--- config.mk ---
export PLATFORM = ihp-sg13g2
export DESIGN_NAME = mc_seq_rv32i
export DESIGN_NICKNAME = d
export VERILOG_FILES = /design/src/rtl/rv32i_pkg.sv /design/src/rtl/wait_timer_rv32i.sv /design/src/rtl/mc_seq_rv32i.sv
export SDC_FILE = /design/constraint.sdc
export NUM_CORES = 1
export LEC_CHECK = 0
export ABC_AREA = 1
export ABC_CLOCK_PERIOD_IN_PS = 2700
export BUFFER_PORTS_ARGS = -buffer_cell sg13g2_buf_2
export CORE_ASPECT_RATIO = 1.5
export CORE_MARGIN = 20
export CORE_UTILIZATION = 48
export CTS_BUF_LIST = sg13g2_buf_8
export CTS_CLUSTER_DIAMETER = 100
export DETAILED_ROUTE_END_ITERATION = 10
export PLACE_DENSITY_LB_ADDON = 0.1
export SKIP_CTS_REPAIR_TIMING = 1
export SYNTH_ARGS = -nofsm -noshare
export SYNTH_HDL_FRONTEND = slang
export SYNTH_HIERARCHICAL = 1
export SYNTH_SLANG_ARGS = --single-unit
--- constraint.sdc ---
create_clock -name clk -period 2.7 [get_ports clk]
set_input_delay 0.81 -clock clk [delete_from_list [all_inputs] [get_ports clk]]
set_output_delay 0.81 -clock clk [all_outputs]
set_load 0.05 [all_outputs]
--- src/rtl/rv32i_pkg.sv ---
// Shared definitions for the RV32I multi-cycle sequencer: state encoding,
// the NOP instruction loaded into IR at reset, and the default reset PC.
package rv32i_pkg;

    typedef enum logic [2:0] {
        ST_FETCH = 3'd0,
        ST_EXEC  = 3'd1,
        ST_MEM   = 3'd2,
        ST_WB    = 3'd3,
        ST_HALT  = 3'd4,
        ST_ERR   = 3'd5
    } seq_state_t;

    // addi x0, x0, 0
    localparam logic [31:0] NOP_INSN         = 32'h0000_0013;
    localparam logic [31:0] DEFAULT_RESET_PC = 32'h0000_0000;

    // States in which a memory request is outstanding and the wait timer runs.
    function automatic logic is_wait_state(input seq_state_t s);
        return (s == ST_FETCH) || (s == ST_MEM);
    endfunction

endpackage

--- src/rtl/wait_timer_rv32i.sv ---
// Memory wait-state timer. Down-counter loaded with TIMEOUT on clear and
// decremented on each wait cycle; expired flags the wait cycle that would
// bring the count to zero. TIMEOUT = 0 removes the counter entirely.
module wait_timer_rv32i #(
    parameter int TIMEOUT = 16
) (
    input  logic clk,
    input  logic rst_n,
    input  logic clr,
    input  logic cnt_en,
    output logic expired
);

    generate
        if (TIMEOUT == 0) begin : g_off
            assign expired = 1'b0;
        end else begin : g_on
            localparam int CW = (TIMEOUT < 2) ? 1 : $clog2(TIMEOUT + 1);
            localparam logic [CW-1:0] LOAD_VAL = CW'(TIMEOUT);
            localparam logic [CW-1:0] ONE      = CW'(1);

            logic [CW-1:0] remain;

            // Reload on clear, count down while the request is stalled
            always_ff @(posedge clk or negedge rst_n) begin
                if (!rst_n) begin
                    remain <= LOAD_VAL;
                end else if (clr) begin
                    remain <= LOAD_VAL;
                end else if (cnt_en && (remain != '0)) begin
                    remain <= remain - ONE;
                end
            end

            assign expired = cnt_en && (remain == ONE);
        end
    endgenerate

endmodule

--- src/rtl/mc_seq_rv32i.sv ---
// Multi-cycle sequencer for the RV32I core. Owns PC, IR, ALU-result and
// memory-data registers and steps each instruction through FETCH/EXEC/MEM/WB
// with ready-based memory handshakes and a bounded wait timeout.
// Optional build macro: SEQ_PERF_CNT_EN enables the cycle/instret counters;
// without it both counters read 0 and no counter flops exist.
//
// state | meaning
// FETCH | imem_req high, wait for imem_ready, latch IR
// EXEC  | latch ALU result, pick MEM for loads/stores else WB
// MEM   | dmem_req high, wait for dmem_ready, latch load data
// WB    | rd_we strobe, PC <= pc_next, sample halt_req
// HALT  | idle at an instruction boundary until halt_req drops
// ERR   | memory timeout; sticky, left only through reset
module mc_seq_rv32i
    import rv32i_pkg::*;
#(
    parameter int               XLEN     = 32,
    parameter logic [XLEN-1:0]  RESET_PC = XLEN'(DEFAULT_RESET_PC),
    parameter int               TIMEOUT  = 16
) (
    input  logic            clk,
    input  logic            rst_n,
    output logic            imem_req,
    output logic [XLEN-1:0] imem_addr,
    input  logic            imem_ready,
    input  logic [31:0]     imem_rdata,
    output logic            dmem_req,
    output logic            dmem_we,
    input  logic            dmem_ready,
    input  logic [XLEN-1:0] dmem_rdata,
    output logic [XLEN-1:0] pc,
    output logic [31:0]     ir,
    input  logic [XLEN-1:0] alu_in,
    output logic [XLEN-1:0] alu_q,
    output logic [XLEN-1:0] mdr,
    input  logic [XLEN-1:0] pc_next,
    input  logic            cu_load,
    input  logic            cu_store,
    input  logic            cu_rdwrite,
    output logic            rd_we,
    input  logic            halt_req,
    output logic            halted,
    output logic            err,
    output logic [63:0]     cycle_cnt,
    output logic [63:0]     instret_cnt
);

    seq_state_t state, state_nx;
    logic       err_q;
    logic       tmr_clr, tmr_cnt, tmr_exp;

    // Wait cycles are derived from the registered state so the timer has no
    // combinational path back through the next-state logic.
    assign tmr_cnt = ((state == ST_FETCH) && !imem_ready) ||
                     ((state == ST_MEM)   && !dmem_ready);
    assign tmr_clr = (state_nx != state) && is_wait_state(state_nx);

    wait_timer_rv32i #(
        .TIMEOUT (TIMEOUT)
    ) u_wait_timer (
        .clk     (clk),
        .rst_n   (rst_n),
        .clr     (tmr_clr),
        .cnt_en  (tmr_cnt),
        .expired (tmr_exp)
    );

    // State register and sticky error flag
    always_ff @(posedge clk or negedge rst_n) begin
        if (!rst_n) begin
            state <= ST_FETCH;
            err_q <= 1'b0;
        end else begin
            state <= state_nx;
            if (state_nx == ST_ERR) begin
                err_q <= 1'b1;
            end
        end
    end

    // Next-state and request/strobe decode from the registered state
    always_comb begin
        state_nx = state;
        imem_req = 1'b0;
        dmem_req = 1'b0;
        dmem_we  = 1'b0;
        rd_we    = 1'b0;
        case (state)
            ST_FETCH: begin
                imem_req = 1'b1;
                if (imem_ready) begin
                    state_nx = ST_EXEC;
                end else if (tmr_exp) begin
                    state_nx = ST_ERR;
                end
            end
            ST_EXEC: begin
                state_nx = (cu_load || cu_store) ? ST_MEM : ST_WB;
            end
            ST_MEM: begin
                dmem_req = 1'b1;
                dmem_we  = cu_store;
                if (dmem_ready) begin
                    state_nx = ST_WB;
                end else if (tmr_exp) begin
                    state_nx = ST_ERR;
                end
            end
            ST_WB: begin
                rd_we = cu_rdwrite;
                // Timeouts jump straight to ERR, so err_q only guards WB
                // against any error recorded while the instruction was in flight.
                if (err_q) begin
                    state_nx = ST_ERR;
                end else if (halt_req) begin
                    state_nx = ST_HALT;
                end else begin
                    state_nx = ST_FETCH;
                end
            end
            ST_HALT: begin
                if (!halt_req) begin
                    state_nx = ST_FETCH;
                end
            end
            ST_ERR: begin
                state_nx = ST_ERR;
            end
            default: begin
                state_nx = ST_FETCH;
            end
        endcase
    end

    // Architectural registers, each written in exactly one state
    always_ff @(posedge clk or negedge rst_n) begin
        if (!rst_n) begin
            pc    <= RESET_PC;
            ir    <= NOP_INSN;
            alu_q <= '0;
            mdr   <= '0;
        end else begin
            if ((state == ST_FETCH) && imem_ready) begin
                ir <= imem_rdata;
            end
            if (state == ST_EXEC) begin
                alu_q <= alu_in;
            end
            if ((state == ST_MEM) && dmem_ready && cu_load) begin
                mdr <= dmem_rdata;
            end
            if (state == ST_WB) begin
                pc <= pc_next;
            end
        end
    end

    assign imem_addr = pc;
    assign halted    = (state == ST_HALT);
    assign err       = err_q;

`ifdef SEQ_PERF_CNT_EN
    // Free-running cycle counter and retired-instruction counter
    always_ff @(posedge clk or negedge rst_n) begin
        if (!rst_n) begin
            cycle_cnt   <= 64'd0;
            instret_cnt <= 64'd0;
        end else begin
            cycle_cnt <= cycle_cnt + 64'd1;
            if (state == ST_WB) begin
                instret_cnt <= instret_cnt + 64'd1;
            end
        end
    end
`else
    assign cycle_cnt   = 64'd0;
    assign instret_cnt = 64'd0;
`endif

endmodule

==> run summary <==
CLOCK NETWORK
----------------------------------------------------------------------------------------------------
TritonCTS Buffers                                                                                 49
Maximum clock path buffer count                                                                    3
CTS tree                                                                                       built
Clock tree root buffer cell                                                             sg13g2_buf_8
Clock latency reported for the late side of the worst-skew pair                              0.30 ns
CTS sink count                                                                                   137
Clock-pin slew reported for the worst setup and hold paths after clock tree synthesis        0.02 ns
Clock H-tree levels                                                                                5

JOB
----------------------------------------------------------------------------------------------------
Max-capacitance violation count                                                                    0

DRT
----------------------------------------------------------------------------------------------------
Highest routing layer actually used                                                           Metal4
Metal4 routed WL                                                                              305 um
Avg WL per Cell                                                                              33.8 um
Number of nets with antenna violations after routing                                               0
# DRC                                                                                              0
First-iteration detailed-routing DRC count                                                       184
Metal3 wire length                                                                           14.4 mm
Vias per cell                                                                                   5.00
Drt first pass iters                                                                               4
Wire length reported by the detailed router                                                  29.7 mm
Total via count in the routed design                                                           4,391
Metal2 Wirelength                                                                            15.0 mm

TIMING
----------------------------------------------------------------------------------------------------
Worst Max-Slew Pin Slew                                                                     0.394 ns
Maximum clock frequency                                                                      516 MHz
Final number of hold-violating endpoints                                                           0
Slew margin rel.                                                                               84.3%
Final WS setup                                                                              0.761 ns
Total Negative Setup Slacks                                                                     0 ns
Period utilisation layout                                                                      71.8%
Setup skew after layout                                                                   0.00474 ns
Time the final worst path needs with I/O delays and setup                                    1.94 ns
Finish-stage setup viols                                                                           0
RSZ-0062 raised after global routing                                                           false
Final Slew Violations                                                                              0
Max-fanout violation count                                                                         1

CRITICAL PATH
----------------------------------------------------------------------------------------------------
Reg2reg end                                                                             u_wait_timer/g_on.remain[1]$_DFFE_PN0P_
Number of cells on the worst reg-to-reg path                                                      14
Largest fanout on the critical path                                                                1
Most common cell type on the critical path                                              sg13g2_buf_2
List of cells traversed by the critical path                                            buf_2 -> nor2b_1 -> buf_2
Sort of element at the end of the critical path                                         primary output
R2R Path Start                                                                          state[1]$_DFF_PN0_
Worst stage delay on the critical path                                                       0.17 ns
Kind of critical path                                                                         in2out
CP Launch Point                                                                           cu_rdwrite
Startpoint Class                                                                        primary input
Crit path required time                                                                      1.89 ns
Reg-to-reg setup timing slack                                                                0.86 ns
Master of the slowest instance on the critical path                                     sg13g2_buf_2
Worst endpoint data arrival time                                                             1.13 ns
Termination of the worst setup path                                                            rd_we

LOGIC SYNTHESIS
----------------------------------------------------------------------------------------------------
Top cells by area in the synthesized netlist                                            sg13g2_dfrbpq_1 60%, sg13g2_mux2_1 20%, sg13g2_buf_1 11%
Cell types with the highest counts after synthesis                                      161 x sg13g2_buf_1, 137 x sg13g2_dfrbpq_1, 125 x sg13g2_mux2_1
Most numerous cell in the Yosys netlist                                                 sg13g2_buf_1
Sequential cell area fraction in the yosys report                                              60.4%
Number of different library cells in the post-synthesis netlist                                   24
Seq cells post-synth                                                                             137
Syn avg cell area                                                                           21.2 um2
Mapped Cells                                                                                     525
Library cell occupying the most area in the post-synthesis netlist                      sg13g2_dfrbpq_1
Ys flop type                                                                            sg13g2_dfrbpq_1
Post-synthesis instance area                                                              0.0111 mm2
Post-synth top area share                                                                      60.4%
Warnings, synthesis                                                                                4

FLOORPLANNING
----------------------------------------------------------------------------------------------------
Y dimension of the die                                                                        226 um
Std-Cell Rows                                                                                     48
Area of the core region                                                                   0.0225 mm2
Total Die Area                                                                            0.0372 mm2
Die width                                                                                     164 um
Boundary pin count                                                                               430
Number of tapcells                                                                                 0
Initial core utilization                                                                       49.4%

PWR
----------------------------------------------------------------------------------------------------
Switching power as a share of total power                                                      37.2%
Combinational power share                                                                      40.7%
P_int                                                                                        6890 uW
Switching power                                                                              4090 uW
Maximum vdd ir drop                                                                          9400 uV
Share of power burned in registers                                                             41.2%
Power per cell area                                                                       738 mW/mm2
Leak                                                                                        0.599 uW
Share of total power in the clock network                                                      18.0%

GLOBAL ROUTE
----------------------------------------------------------------------------------------------------
Via count of the first global-routing pass                                                     4,877
Largest net degree at the start of global routing                                                 17
Remaining global-route overflow                                                                    0
Total Routing Usage GR                                                                         10.5%
First-pass GRT wire length                                                                   41.4 mm
Initial antenna violation count                                                                    0

PLACED DESIGN
----------------------------------------------------------------------------------------------------
DP Worst Slack                                                                              0.516 ns
Buffers added on ports                                                                           301
Detailed Place HPWL                                                                          24.9 mm
Final weighted congestion in routability-driven placement                                      0.755

CELLS AND AREA
----------------------------------------------------------------------------------------------------
Diodes inserted                                                                                    0
Fillers                                                                                        1,030
Post-layout nets                                                                               1,008
Synth-to-Final Area Change                                                                     34.0%
Register area                                                                            0.00671 mm2
Share of layout cells above drive strength 1                                                   41.2%
Multi-input gate area in the final layout                                                0.00290 mm2

HOLD PATH
----------------------------------------------------------------------------------------------------
Type of the tightest min-delay check                                                         reg2reg

OUTCOME
----------------------------------------------------------------------------------------------------
Failing checks                                                                          fanout limit
Result of the run                                                                       finished with violations

## per-layer routing
| layer | GRT usage [%] | vias to the layer above |
|---|---|---|
| Metal1 | - | 2273 |
| Metal2 | 24.8 | 2064 |
| Metal3 | 17.7 | 54 |
| Metal4 | 0.0722 | 0 |
| Metal5 | 0 | - |
## layout by cell type, fill, tap and decap left out, types with 3 or more instances in the layout
master	Yosys	routed
sg13g2_a21oi_1	4	4
sg13g2_o21ai_1	4	4
sg13g2_inv_1	14	23
sg13g2_dfrbpq_1	137	137
sg13g2_nand3_1	13	13
sg13g2_nor2_2	3	3
sg13g2_mux2_1	125	125
sg13g2_buf_1	161	40
sg13g2_nand2_2	3	3
sg13g2_buf_8	6	49
sg13g2_tielo	1	128
sg13g2_nor2b_1	4	4
sg13g2_buf_2	5	304
sg13g2_nand2_1	21	21
sg13g2_nor2_1	9	9
## critical path, delay by kind of cell
kind | cells | cell delay (ns)
buffers and inverters | 2 | 0.23
and+or+nand+nor | 1 | 0.09
## cells by family (layout without fill, tap and decap cells)
kind of cell           Yosys count  in the layout  share of synthesized area [%]
muxes                          125            125                           20.4
DFF                            137            137                           60.4
buffers and inverters          190            417                           13.4
AOI/OAI and AO/OA                9              9                          0.768
other                            1            128                         0.0653
and+or+nand+nor                 63             63                           4.95
## per-stage QoR
step           std cells  util, %  instance area, um2  total power [uW]  hold WS (ns)
6_report             879     66.2               14900             11000         0.299
5_1_grt              879     66.2               14900             11400         0.321
4_1_cts              879     66.2               14900             11000         0.299
3_5_place_dp         821     60.9               13700              9020         0.295
3_3_place_gp         821     60.9               13700              8970         0.282
2_1_floorplan        652        -               12000              7800         0.268
## state kept, by name, summed over array words and instances (netlist names)
| register | count |
|---|---|
| alu_q | 32 |
| err | 1 |
| imem_addr | 32 |
| ir | 32 |
| mdr | 32 |
| state | 3 |
| u_wait_timer/g_on.remain | 5 |
## layout make-up
class	count	share of cell area (%)
Inverter	15	0.585
Tie cell	128	6.24
Sequential cell	137	45.1
Clock buffer	49	7.77
Multi-Input combinational cell	197	19.5
Clock inverter	9	0.329
Timing Repair Buffer	344	20.5
## power by group through the flow
stage | registers (uW) | logic, uW | clock network (uW)
after detailed placement | 4550 | 4470 | 0
after global placement | 4530 | 4440 | 0
after CTS | 4540 | 4480 | 2000
after floorplan | 5960 | 1840 | 0
after global routing | 4620 | 4660 | 2110
final | 4530 | 4470 | 1980
## worst min-delay path by stage
stage	cells past startpoint	end	slack [ns]	start
after floorplan	2	ir[0]$_DFFE_PN1P_	0.27	ir[0]$_DFFE_PN1P_
after global placement	2	ir[4]$_DFFE_PN1P_	0.28	ir[4]$_DFFE_PN1P_
after detailed placement	2	err$_DFFE_PN0P_	0.30	err$_DFFE_PN0P_
after CTS	2	ir[0]$_DFFE_PN1P_	0.30	ir[0]$_DFFE_PN1P_
after global routing	2	ir[4]$_DFFE_PN1P_	0.32	ir[4]$_DFFE_PN1P_
final	2	ir[0]$_DFFE_PN1P_	0.30	ir[0]$_DFFE_PN1P_
(Power assumes the default switching activity.)
